$ cat config.mk
export PLATFORM = asap7
export DESIGN_NAME = multicycle_ctrl
export DESIGN_NICKNAME = d
export VERILOG_FILES = /design/src/rtl/multicycle_ctrl.sv
export SDC_FILE = /design/constraint.sdc
export NUM_CORES = 1
export LEC_CHECK = 0
export BUFFER_PORTS_ARGS = -buffer_cell BUFx2_ASAP7_75t_R
export CORE_ASPECT_RATIO = 1.25
export CORE_MARGIN = 0.75
export CORE_UTILIZATION = 40
export CORNER = BC
export CTS_CLUSTER_DIAMETER = 8
export DETAILED_ROUTE_END_ITERATION = 8
export PLACE_DENSITY = 0.72
export SYNTH_ARGS = -nofsm -noshare
export SYNTH_HDL_FRONTEND = slang
export SYNTH_SLANG_ARGS = --single-unit
$ cat constraint.sdc
# times in ps, capacitances in fF
create_clock -name SYS_clk -period 320 [get_ports SYS_clk]
set_input_delay 64 -clock SYS_clk [delete_from_list [all_inputs] [get_ports SYS_clk]]
set_output_delay 64 -clock SYS_clk [all_outputs]
set_load 0.5 [all_outputs]
$ cat src/rtl/multicycle_ctrl.sv
// -----------------------------------------------------------------------------
// multicycle_ctrl
//
// Sequencing controller for the multi-cycle MIPS-subset CPU. Each instruction
// is stepped through fetch, decode, execute, memory and writeback states. The
// controller stalls on the memory-ready handshake and raises three exceptions:
// illegal opcode, ALU overflow and memory timeout. It also counts retired
// instructions.
//
// Parameters
//   MEM_TIMEOUT  wait cycles with mem_ready=0 before a bus-error exception (1..255)
//   CNT_W        width of the retired-instruction counter
//
// Ports
//   SYS_clk      system clock, rising edge
//   SYS_reset    synchronous active-high reset; forces every output to 0
//   opcode       instruction[31:26] from the instruction register
//   alu_zero     ALU zero flag
//   alu_ovf      ALU signed overflow flag
//   mem_ready    memory completes the current read/write this cycle
//   pc_write     load PC
//   iord         memory address select (0=PC, 1=ALU out)
//   mem_read     memory read request
//   mem_write    memory write request
//   ir_write     load instruction register
//   mem2reg      writeback select (1=memory data)
//   reg_write    register file write enable
//   reg_dst      destination select (1=rd, 0=rt)
//   alu_src_a    ALU A select (0=PC, 1=rs)
//   alu_src_b    ALU B select (00=rt, 01=4, 10=imm, 11=imm<<2)
//   alu_op       ALU op (00=add, 01=sub, 10=funct)
//   pc_source    PC source (00=ALU, 01=ALU out reg, 10=jump, 11=exception vector)
//   epc_write    capture PC-4 into EPC
//   cause_write  capture exception cause
//   cause        latched cause (00=illegal, 01=overflow, 10=mem timeout)
//   state_dbg    current state encoding
//   retired      retired-instruction count (wraps)
// -----------------------------------------------------------------------------
module multicycle_ctrl #(
    parameter int MEM_TIMEOUT = 255,
    parameter int CNT_W       = 32
) (
    input  logic             SYS_clk,
    input  logic             SYS_reset,
    input  logic [5:0]       opcode,
    input  logic             alu_zero,
    input  logic             alu_ovf,
    input  logic             mem_ready,
    output logic             pc_write,
    output logic             iord,
    output logic             mem_read,
    output logic             mem_write,
    output logic             ir_write,
    output logic             mem2reg,
    output logic             reg_write,
    output logic             reg_dst,
    output logic             alu_src_a,
    output logic [1:0]       alu_src_b,
    output logic [1:0]       alu_op,
    output logic [1:0]       pc_source,
    output logic             epc_write,
    output logic             cause_write,
    output logic [1:0]       cause,
    output logic [3:0]       state_dbg,
    output logic [CNT_W-1:0] retired
);

    typedef enum logic [3:0] {
        S_FETCH     = 4'd0,
        S_DECODE    = 4'd1,
        S_MEM_ADDR  = 4'd2,
        S_MEM_RD    = 4'd3,
        S_MEM_WB    = 4'd4,
        S_MEM_WR    = 4'd5,
        S_R_EXEC    = 4'd6,
        S_R_WB      = 4'd7,
        S_BRANCH    = 4'd8,
        S_JUMP      = 4'd9,
        S_ADDI_EXEC = 4'd10,
        S_ADDI_WB   = 4'd11,
        S_EXCEPT    = 4'd12
    } state_t;

    localparam logic [5:0] OP_RTYPE = 6'b000000;
    localparam logic [5:0] OP_J     = 6'b000010;
    localparam logic [5:0] OP_BEQ   = 6'b000100;
    localparam logic [5:0] OP_ADDI  = 6'b001000;
    localparam logic [5:0] OP_LW    = 6'b100011;
    localparam logic [5:0] OP_SW    = 6'b101011;

    localparam logic [1:0] CAUSE_ILLEGAL = 2'b00;
    localparam logic [1:0] CAUSE_OVF     = 2'b01;
    localparam logic [1:0] CAUSE_TIMEOUT = 2'b10;

    // Counter value on the last permitted wait cycle; a stall seen at this
    // value is the MEM_TIMEOUT-th consecutive wait.
    localparam logic [7:0] WAIT_LAST = 8'(MEM_TIMEOUT - 1);

    state_t           state_q, state_d;
    logic [7:0]       wait_q, wait_d;
    logic [CNT_W-1:0] retired_q, retired_d;
    logic [1:0]       cause_q, cause_d;
    logic             retire;
    logic             waiting;
    logic             timeout;

    // Next-state, retire and cause capture
    always_comb begin
        state_d = state_q;
        cause_d = cause_q;
        retire  = 1'b0;
        waiting = (state_q == S_FETCH) || (state_q == S_MEM_RD) || (state_q == S_MEM_WR);
        // A completing access on the timeout cycle wins over the timeout.
        timeout = !mem_ready && (wait_q == WAIT_LAST);

        case (state_q)
            S_FETCH: begin
                if (mem_ready) begin
                    state_d = S_DECODE;
                end else if (timeout) begin
                    state_d = S_EXCEPT;
                    cause_d = CAUSE_TIMEOUT;
                end
            end
            S_DECODE: begin
                case (opcode)
                    OP_LW, OP_SW: state_d = S_MEM_ADDR;
                    OP_RTYPE:     state_d = S_R_EXEC;
                    OP_BEQ:       state_d = S_BRANCH;
                    OP_J:         state_d = S_JUMP;
                    OP_ADDI:      state_d = S_ADDI_EXEC;
                    default: begin
                        state_d = S_EXCEPT;
                        cause_d = CAUSE_ILLEGAL;
                    end
                endcase
            end
            S_MEM_ADDR: begin
                // Only lw/sw reach here, and the IR still holds the opcode.
                state_d = (opcode == OP_SW) ? S_MEM_WR : S_MEM_RD;
            end
            S_MEM_RD: begin
                if (mem_ready) begin
                    state_d = S_MEM_WB;
                end else if (timeout) begin
                    state_d = S_EXCEPT;
                    cause_d = CAUSE_TIMEOUT;
                end
            end
            S_MEM_WB: begin
                state_d = S_FETCH;
                retire  = 1'b1;
            end
            S_MEM_WR: begin
                if (mem_ready) begin
                    state_d = S_FETCH;
                    retire  = 1'b1;
                end else if (timeout) begin
                    state_d = S_EXCEPT;
                    cause_d = CAUSE_TIMEOUT;
                end
            end
            S_R_EXEC:    state_d = S_R_WB;
            S_ADDI_EXEC: state_d = S_ADDI_WB;
            S_R_WB, S_ADDI_WB: begin
                if (alu_ovf) begin
                    state_d = S_EXCEPT;
                    cause_d = CAUSE_OVF;
                end else begin
                    state_d = S_FETCH;
                    retire  = 1'b1;
                end
            end
            S_BRANCH, S_JUMP: begin
                state_d = S_FETCH;
                retire  = 1'b1;
            end
            S_EXCEPT: state_d = S_FETCH;
            // Unused encodings 13-15 recover to FETCH.
            default:  state_d = S_FETCH;
        endcase

        // Wait counter restarts on every state change, counts only stalls.
        if (state_d != state_q) begin
            wait_d = 8'd0;
        end else if (waiting && !mem_ready) begin
            wait_d = wait_q + 8'd1;
        end else begin
            wait_d = wait_q;
        end

        retired_d = retire ? (retired_q + CNT_W'(1)) : retired_q;
    end

    // State register; reset discards any in-flight instruction without
    // retiring it or capturing a cause.
    always_ff @(posedge SYS_clk) begin
        if (SYS_reset) begin
            state_q   <= S_FETCH;
            wait_q    <= 8'd0;
            retired_q <= '0;
            cause_q   <= CAUSE_ILLEGAL;
        end else begin
            state_q   <= state_d;
            wait_q    <= wait_d;
            retired_q <= retired_d;
            cause_q   <= cause_d;
        end
    end

    // Output decode. Kept combinational because ir_write/pc_write in FETCH
    // and reg_write in the writeback states follow same-cycle inputs.
    always_comb begin
        pc_write    = 1'b0;
        iord        = 1'b0;
        mem_read    = 1'b0;
        mem_write   = 1'b0;
        ir_write    = 1'b0;
        mem2reg     = 1'b0;
        reg_write   = 1'b0;
        reg_dst     = 1'b0;
        alu_src_a   = 1'b0;
        alu_src_b   = 2'b00;
        alu_op      = 2'b00;
        pc_source   = 2'b00;
        epc_write   = 1'b0;
        cause_write = 1'b0;
        cause       = 2'b00;

        if (!SYS_reset) begin
            case (state_q)
                S_FETCH: begin
                    mem_read  = 1'b1;
                    alu_src_b = 2'b01;
                    ir_write  = mem_ready;
                    pc_write  = mem_ready;
                end
                S_DECODE: begin
                    // Precompute the branch target while the opcode decodes.
                    alu_src_b = 2'b11;
                end
                S_MEM_ADDR, S_ADDI_EXEC: begin
                    alu_src_a = 1'b1;
                    alu_src_b = 2'b10;
                end
                S_MEM_RD: begin
                    mem_read = 1'b1;
                    iord     = 1'b1;
                end
                S_MEM_WB: begin
                    reg_write = 1'b1;
                    mem2reg   = 1'b1;
                end
                S_MEM_WR: begin
                    mem_write = 1'b1;
                    iord      = 1'b1;
                end
                S_R_EXEC: begin
                    alu_src_a = 1'b1;
                    alu_op    = 2'b10;
                end
                S_R_WB: begin
                    reg_dst   = 1'b1;
                    reg_write = !alu_ovf;
                end
                S_ADDI_WB: begin
                    reg_write = !alu_ovf;
                end
                S_BRANCH: begin
                    alu_src_a = 1'b1;
                    alu_op    = 2'b01;
                    pc_source = 2'b01;
                    pc_write  = alu_zero;
                end
                S_JUMP: begin
                    pc_source = 2'b10;
                    pc_write  = 1'b1;
                end
                S_EXCEPT: begin
                    epc_write   = 1'b1;
                    cause_write = 1'b1;
                    pc_write    = 1'b1;
                    pc_source   = 2'b11;
                    cause       = cause_q;
                end
                default: ;
            endcase
        end
    end

    assign state_dbg = SYS_reset ? 4'd0 : state_q;
    assign retired   = SYS_reset ? '0 : retired_q;

endmodule

* Yosys cells after proc, flatten, opt, wreduce, memory -nomap -nowiden
Index checks and enable logic that the tools add are counted.
** Cells by class
- Equal/unequal tests :: 23
- Reductions and logical operators :: 21
- Multiplexer cells :: 46
- Add/subtract/negate cells :: 2
** Operators with widths (count)
- $add A32 B1 Y32 const B :: 1
- $mux W32 :: 1
- $pmux W4 S8 :: 1
- $mux W4 :: 6
- $eq A4 B4 Y1 const B :: 5
- $mux W1 :: 20
- $pmux W4 S5 :: 1
- $mux W2 :: 9
- $pmux W2 S3 :: 3
- $eq A4 B3 Y1 const B :: 4
- $reduce_or A2 Y1 :: 7
- $eq A6 B6 Y1 const B :: 2
- $add A8 B1 Y8 const B :: 1
- $eq A4 B2 Y1 const B :: 2
- $eq A8 B8 Y1 const B :: 1
- $eq A6 B2 Y1 const B :: 1
- $eq A6 B3 Y1 const B :: 1
- $eq A6 B4 Y1 const B :: 1
- $logic_not A6 Y1 :: 1
- $pmux W1 S3 :: 2
- $reduce_or A3 Y1 :: 2
- $reduce_or A6 Y1 :: 1
- $reduce_and A5 Y1 :: 1
- $eq A4 B1 Y1 const B :: 1
- other kinds (12) :: 17
** Storage, ports and cells
- Flip-flop bits (word level) :: 46
- Logic and storage cells :: 96
- Input port bits :: 11
- Output and inout port bits :: 55

* Depth between registers and ports, before layout
Gate-level depths: netlist (run 1).
- Depth in word-level cells :: 7
- Gate-level depth with buffers :: 8
- Gate-level depth less buffers :: 6

* Least setup slack after synthesis (run 1)
Ideal clock, no wire load.
- Path type :: register -> register
- Start :: register wait_q[4]
- End :: register wait_q[3]
- Library setup time :: 10.1 ps
- Buffers on the path :: 0
- Period minus slack after synthesis :: 246.0 ps
- Arrival :: 235.9 ps
- Data required time :: 309.9 ps
- Cell stages (with the launch flop) :: 7
- Path slack :: 74.0 ps
- Path through :: DFFHQNx1 -> OR5x1 -> OR5x1 -> OR4x1 -> AND5x1 -> OA221x2 -> OA211x2
** On the way
- Longest elaborated chain between the ends :: 7
** RTL lines
- start, declared :: RTL line 100 : logic [7:0] wait_q, wait_d;
- start signal, assigned :: RTL line 205 : wait_q <= wait_d;
- $eq A8 B8 Y1 * :: RTL line 114 : timeout = !mem_ready && (wait_q == WAIT_LAST);
- $logic_and A1 B1 Y1 * :: RTL line 114
- $mux W4 * :: RTL line 120, 145, 158
- $mux W4 (on tied branches) :: RTL line 155, 118, 143
- $pmux W4 S8 * :: RTL line 116 : case (state_q)
- $ne A4 B4 Y1 * :: RTL line 184 : if (state_d != state_q) begin
- $reduce_or A2 Y1 (no line) *
Every way passes the cells marked *; elsewhere a longest branch is shown, timed or not.
A chain may end at the register's enable or synchronous reset.

* Final worst setup path (run 1)
- Start :: register state_q[2]
- End :: output pc_write
** On the way
- Longest elaborated chain between the ends :: 4
** RTL lines
- start, declared :: RTL line 99 : state_t state_q, state_d;
- start signal, assigned :: RTL line 204 : state_q <= state_d;
- $eq A4 B4 Y1 :: RTL line 231 : case (state_q)
- $reduce_or A2 Y1 (no line)
- $pmux W1 S3 * :: RTL line 231
- $mux W1 * :: RTL line 230 : if (!SYS_reset) begin
- end, declared :: RTL line 49 : output logic pc_write,
Marks and branches as above.

==> results.md, run 1 <==
- CP arrival: 241 ps
- Clock Tree Root: BUFx4
- Synth Cell Area: 46.3 µm²
- Inserted Clock Buffers: 5
- IO Pins: 66
- Largest net degree at the start of global routing: 41
- Largest family of logic cells by synthesized area: simple AND/OR/NAND/NOR gates
- Max cap viols: 0
- Rows: 44
- RSZ-0062 raised after global routing: false
- Synth top area cells: DFFHQNx1, NOR2x1, AND2x2
- Register area share after synthesis: 29.0%
- Post-synthesis compound-gate area fraction: 13.7%
- FF+latch count, synth: 46
- CP required: 256 ps
- Setup TNS: 0 ps
- Remaining antenna violation count: 0
- Worst slew margin: 70.7%
- Resized Gates After CTS: 0
- Placeable core area: 114 µm²
- Hold buffers post-CTS: 0
- Yosys Warn Count: 1
- First-pass GRT wire length: 1470 µm
- Top post-synthesis cells by count: NOR2x1, DFFHQNx1, AND2x2
- Endpoints failing setup: 0
- Syn Nets: 386
- Final Hold Fails: 0
- Share of layout cells above drive strength 1: 42.0%
- Min Hold Slack: 45.8 ps
- Ys async rst share: 0%
- GRT Residual Overflow: 0
- Worst path cell trace: NAND2x1 -> NOR2x1 -> AND4x1 -> OR2x2 -> AO21x1 -> BUFx2
- Fin nets: 446
- DR vias/cell: 6.47
- Critical Path Max Stage Delay: 75 ps
- Longest Clk Path Bufs: 2
- CP max stage cell: DFFHQNx1
- WL final: 882 µm
- Vias in the first global route: 3281
- Worst slew pin tran: 93.8 ps
- 1st-pass router iterations: 3
- CTS tree: built
- Die W: 11.1 µm
- CP Class: reg2out
- Worst hold path type: in2reg
- Primary FF master, synth: DFFHQNx1
- 1st-iter DRT viols: 60
- Die area: 151 µm²
- Post-synthesis xor/xnor area fraction: 9.00%
- Cells after synthesis: 375
- Initial core utilization: 40.6%
- GRT Util Overall: 7.40%
- Via count: 3388
- Area growth syn-to-layout: 15.5%
- Post-synth cell types: 43
- Minimum clock period: 305 ps
- RD Place Congestion: 0.545
- Fraction of the mapped netlist area in adder cells: 0.283%
- Worst reg-to-reg setup slack: 56 ps
- Pwr/cell area: 8930 nW/µm²
- Mapped Avg Cell Area: 0.124 µm²
- Status: finished, final reports clean
- Maximum fanout along the worst path: 14
- Critical Path Sink Type: output port
- Synth area leader: DFFHQNx1
- Share of the synthesized area in the top cell type: 29.0%
- H-tree level count: 2
- Simple-Gate Fraction of Synth Area: 42.2%
- Tcrit/Tclk final: 95.2%
- # port buffers: 65
- Ant diodes: 0
- Critical path startpoint category: flop
- DIE HEIGHT: 13.5 µm
- Wire per inst: 1.68 µm
- Worst skew pair latency: 43 ps
- Leak Pwr: 33.6 nW
- Fin Clk Skew: 2.68 ps
- Top-count cell post-synth: NOR2x1
- Clock Sink Count: 46
- Fin. max-slew vios: 0
- CTS clk-pin slew, worst paths: 20 ps
- DRC Markers: 0
- Peak Freq: 3280 MHz
- Detailed placer's ending HPWL: 691 µm
- Maximum VDD drop: 2.59 mV
- Post-CTS setup buffer count: 0
-- cell families (layout without fill, tap and decap cells) --
kind of cell               after synthesis  in the layout
buffers and inverters                   41            102
xor gates and xnor gates                26             26
and+or+nand+nor                        211            211
AOI/OAI and AO/OA                       50             50
adders and majority gates                1              1
DFF                                     46             46
-- layout make-up --
class                           count  area (µm²)
Inverter                           21       0.933
Multi-Input combinational cell    288        30.2
Clock inverter                      1       0.102
Timing Repair Buffer               73        5.50
Fill cell                         611        60.7
Clock buffer                        7       0.816
Sequential cell                    46        13.4
Tap cell                           88        2.57
-- through the flow --
stage          area [µm²]  setup WS (ps)  instances  total power [W]  util [%]
2_1_floorplan        46.3           74.0        375         0.000332         -
3_3_place_gp         52.6           52.6        516         0.000348      46.1
3_5_place_dp         52.6           48.1        516         0.000349      46.1
4_1_cts              53.5           16.0        524         0.000479      46.9
5_1_grt              53.5           8.48        524         0.000490      46.9
6_report             53.5           15.4        524         0.000478      46.9
-- placed cells by master (no fill, tap or decap), drive strengths merged, types with 10 or more instances in the layout --
master  instances
AND2           34
AND3           25
AO21           10
BUF            80
DFFHQN         46
INV            22
NAND2          19
NOR2           60
OR2            14
OR3            18
OR4            19
XNOR2          12
XOR2           14
-- registers in the layout, summed over array words and instances (netlist names) --
register / flops
cause_q: 2
retired_q: 32
state_q: 4
wait_q: 8
-- per-layer routing --
metal / vias up / track usage, % / part of all wire [%] / routed length (µm)
M4: 33 / 2.42 / 7.9 / 70
M3: 163 / 16.8 / 53 / 470
M2: 1785 / 14.5 / 36 / 316
M5: 0 / 1.70 / 2.7 / 24
M7: - / 0 / 0 / 0
M1: 1407 / - / - / -
M6: 0 / 0 / 0 / 0
-- worst max-delay path: cells and delay by family, from the launching register on --
family	cells	cell delay, ps
compound gates	1	15
buf+inv	1	13
flops	1	75
simple gates	4	93
-- power by group --
| group | switching [W] | internal [W] | total, W |
|---|---|---|---|
| registers | 0.00000900 | 0.000222 | 0.000231 |
| clock network | 0.0000726 | 0.0000652 | 0.000138 |
| logic | 0.0000582 | 0.0000510 | 0.000109 |
| total | 0.000140 | 0.000338 | 0.000478 |
-- worst paths after layout --
path / start / cells after the start / end
min reg2reg: retired_q[21] / 1 / retired_q[21]
min: SYS_reset / 2 / state_q[1]
max: state_q[2] / 6 / pc_write
max reg2reg: state_q[2] / 6 / retired_q[22]
Power figures use the tool's default switching activity.
==> run 2, diff against run 1 <==
CELL_PAD_IN_SITES_DETAIL_PLACEMENT = 1   (was unset)
CELL_PAD_IN_SITES_GLOBAL_PLACEMENT = 2   (was unset)
CORE_UTILIZATION = 36   (was 40)
PLACE_DENSITY = 0.92   (was 0.72)
==> results.md, run 2 (synthesized netlist as in run 1, its figures left out) <==
- Share of layout cells above drive strength 1: 41.7%
- Detailed placer's ending HPWL: 789 µm
- GRT Util Overall: 7.46%
- Die area: 165 µm²
- Worst skew pair latency: 43 ps
- Status: finished, final reports clean
- WL final: 992 µm
- Most frequent cells in the layout: BUFx2, NOR2x1, DFFHQNx1
- # port buffers: 65
- DR vias/cell: 6.47
- Max FFs per register: 32
- Worst slew margin: 70.9%
- Max cap viols: 0
- Final Hold Fails: 0
- Maximum VDD drop: 3.33 mV
- Die W: 11.6 µm
- Clock Sink Count: 46
- Setup TNS: 0 ps
- Ant diodes: 0
- Vias in the first global route: 3463
- Critical Path Sink Type: output port
- Hold buffers post-CTS: 0
- Resized Gates After CTS: 0
- GRT Residual Overflow: 0
- First-pass GRT wire length: 1600 µm
- Post-CTS setup buffer count: 0
- DRC Markers: 0
- DIE HEIGHT: 14.2 µm
- Initial core utilization: 36.9%
- CP Class: reg2out
- Most common cell after layout, fill and taps aside: BUFx2
- 1st-pass router iterations: 4
- Finished Cell Area: 53.7 µm²
- Worst reg-to-reg setup slack: 62 ps
- RD Place Congestion: 0.529
- Endpoints failing setup: 0
- Worst slew pin tran: 93.1 ps
- Inserted Clock Buffers: 5
- Via count: 3405
- Top flop regs: retired_q x32, wait_q x8, state_q x4
- CP required: 256 ps
- Rows: 46
- Leak Pwr: 33.7 nW
- Fin. max-slew vios: 0
- Worst hold path type: in2reg
- Fin Clk Skew: 2.67 ps
- Maximum fanout along the worst path: 11
- Largest net degree at the start of global routing: 32
- Placeable core area: 125 µm²
- CTS tree: built
- Area growth syn-to-layout: 16.0%
- Pwr/cell area: 9220 nW/µm²
- Placement Cell Area: 52.7 µm²
- CTS clk-pin slew, worst paths: 19 ps
- Peak Freq: 3390 MHz
- IO Pins: 66
- Longest Clk Path Bufs: 2
- Tcrit/Tclk final: 92.1%
- Fill count: 847
- CP arrival: 231 ps
- Power Total: 0.000495 W
- Minimum clock period: 295 ps
- Wire per inst: 1.89 µm
- RSZ-0062 raised after global routing: false
- Fin nets: 445
- Remaining antenna violation count: 0
- Top reg by flops: retired_q
- 1st-iter DRT viols: 58
- Clock Tree Root: BUFx4
- Critical path startpoint category: flop
- H-tree level count: 2
## run 2: final cells by class
class,count,area [µm²],area share [%]
inverter,21,0.933,1.74
tap,92,2.68,4.99
sequential,46,13.4,25.0
clock buffer,7,1.02,1.90
multi-input combinational,288,30.2,56.2
timing repair buffer,72,5.47,10.2
## run 2: layer usage
layer | wire [µm] | global-route usage (%) | vias up
M1 | - | - | 1404
M2 | 354 | 14.5 | 1827
M3 | 540 | 17.5 | 133
M4 | 66 | 1.97 | 41
M5 | 31 | 1.72 | 0
M6 | 0 | 0 | 0
M7 | 0 | 0 | -
## run 2: stage by stage
step,instances,setup slack [ps],utilization (%),hold WS (ps)
finish,526,25.2,42.8,44.6
global route,526,16.3,42.8,44.0
CTS,526,24.8,42.8,44.7
detailed placement,519,48.3,42.0,48.7
global placement,519,50.5,42.0,48.3
floorplan,375,74.0,-,44.9
## run 2: worst paths after layout
kind | start | endpoint | cells past startpoint
worst max-delay path | state_q[2] | pc_write | 6
worst min-delay path | SYS_reset | state_q[3] | 2
worst max register to register | wait_q[4] | wait_q[3] | 6
worst min register to register | retired_q[21] | retired_q[21] | 1
## run 2: report_power, final
| part | leakage [nW] | switching [W] | internal [W] |
|---|---|---|---|
| Sequential | 7.58 | 0.00000624 | 0.000222 |
| Combinational | 25.3 | 0.0000619 | 0.0000503 |
| Clock | 0.881 | 0.0000719 | 0.0000831 |
| Total | 33.7 | 0.000140 | 0.000355 |
## run 2: critical path, stage by stage (launching register included)
cell and delay (ps):
DFFHQNx1 70, BUFx3 31, XOR2x2 28, AND3x1 19, OR2x2 16, AO21x1 10
BUFx2 12
==> run 3, diff against run 2 <==
CORE_ASPECT_RATIO = 0.6   (was 1.25)
==> results.md, run 3 (synthesized netlist as in run 1, its figures left out) <==
- Layout Utilization: 41.8%
- Worst slew margin: 68.4%
- Detailed placer's ending HPWL: 780 µm
- CTS clk-pin slew, worst paths: 20 ps
- RSZ-0062 raised after global routing: false
- Die W: 16.1 µm
- Gate power share: 22.1%
- Clock power frac: 32.0%
- Fin. max-slew vios: 0
- Ant diodes: 0
- Wire per inst: 2.04 µm
- Leak Pwr: 33.6 nW
- CTS tree: built
- Fin nets: 445
- Resized Gates After CTS: 0
- Critical path startpoint category: flop
- Setup TNS: 0 ps
- RD Place Congestion: 0.556
- Die area: 166 µm²
- Area growth syn-to-layout: 14.1%
- Status: finished, final reports clean
- Fin Clk Skew: 2.79 ps
- Top reg by flops: retired_q
- Rows: 32
- GRT Residual Overflow: 0
- Max FFs per register: 32
- Power Total: 0.000501 W
- WL final: 1020 µm
- Inserted Clock Buffers: 5
- Dpl ws: 42.1 ps
- Most frequent cells in the layout: BUFx2, NOR2x1, DFFHQNx1
- CP Class: reg2out
- Hold buffers post-CTS: 0
- Worst hold path type: in2reg
- GRT Util Overall: 7.48%
- DR vias/cell: 7.12
- Maximum VDD drop: 3.85 mV
- Post-CTS setup buffer count: 0
- Top flop regs: retired_q x32, wait_q x8, state_q x4
- 1st-iter DRT viols: 55
- # port buffers: 65
- Tcrit/Tclk final: 90.5%
- Placed Instances: 491
- H-tree level count: 2
- Via count: 3553
- Worst slew pin tran: 101 ps
- Worst skew pair latency: 44 ps
- Vias in the first global route: 3374
- Fin worst setup slack: 30.4 ps
- Pwr/cell area: 9480 nW/µm²
- IO Pins: 66
- Initial core utilization: 36.6%
- Peak Freq: 3450 MHz
- DIE HEIGHT: 10.3 µm
- Final Hold Fails: 0
- CP arrival: 226 ps
- Placeable core area: 126 µm²
- CP required: 256 ps
- Final cell count without fillers: 499
- Sequential share of power: 45.8%
- Max cap viols: 0
- Clock Sink Count: 46
- Endpoints failing setup: 0
- Longest Clk Path Bufs: 2
- DRC Markers: 0
- Minimum clock period: 290 ps
- Remaining antenna violation count: 0
- Share of layout cells above drive strength 1: 41.8%
- Largest net degree at the start of global routing: 30
- Net Sw Frac: 28.8%
- Maximum fanout along the worst path: 10
- Clock Tree Root: BUFx4
- Sw Pwr: 0.000144 W
- Most common cell after layout, fill and taps aside: BUFx2
- Internal cell power: 0.000356 W
- 1st-pass router iterations: 4
- Critical Path Sink Type: output port
- First-pass GRT wire length: 1620 µm
==> run 3: cell type report <==
cell class / count / area [µm²]
Fill cell: 814 / 73.6
Multi-Input combinational cell: 288 / 30.2
Sequential cell: 46 / 13.4
Timing Repair Buffer: 72 / 5.35
Tap cell: 64 / 1.87
Clock buffer: 7 / 1.02
Inverter: 21 / 0.933
Clock inverter: 1 / 0.0729
==> run 3: stage by stage <==
step | hold slack (ps) | cell area [µm²]
finish | 41.7 | 52.9
global route | 41.8 | 52.9
CTS | 41.4 | 52.9
detailed placement | 49.0 | 51.8
global placement | 48.4 | 51.8
floorplan | 44.9 | 46.3
==> run 3: final timing paths <==
check,startpoint,end,slack [ps],cells past startpoint
max,state_q[0],alu_src_b[1],30,5
min,SYS_reset,retired_q[1],42,2
max reg2reg,state_q[3],retired_q[29],42,6
min reg2reg,retired_q[31],retired_q[31],49,3
==> run 3: per-layer routing <==
layer | wire length, µm | vias up | GRT usage (%)
M6 | 0 | 0 | 0
M7 | 0 | - | 0
M4 | 77 | 40 | 2.43
M2 | 496 | 1913 | 20.0
M5 | 26 | 0 | 1.74
M3 | 415 | 195 | 12.4
M1 | - | 1405 | -
==> run 3: worst max-delay path, stage by stage (launching register included) <==
cell and delay [ps]:
DFFHQNx1 60, INVx1 38, AND4x2 41, AO21x1 14
AND2x2 14, BUFx2 12
==> run 3: power groups by stage <==
stage | Combinational, W | Sequential (W) | Clock [W]
after global routing | 0.000116 | 0.000230 | 0.000170
after detailed placement | 0.000111 | 0.000238 | 0
after global placement | 0.000111 | 0.000238 | 0
after floorplan | 0.0000977 | 0.000234 | 0
after CTS | 0.000111 | 0.000229 | 0.000163
final | 0.000111 | 0.000229 | 0.000160
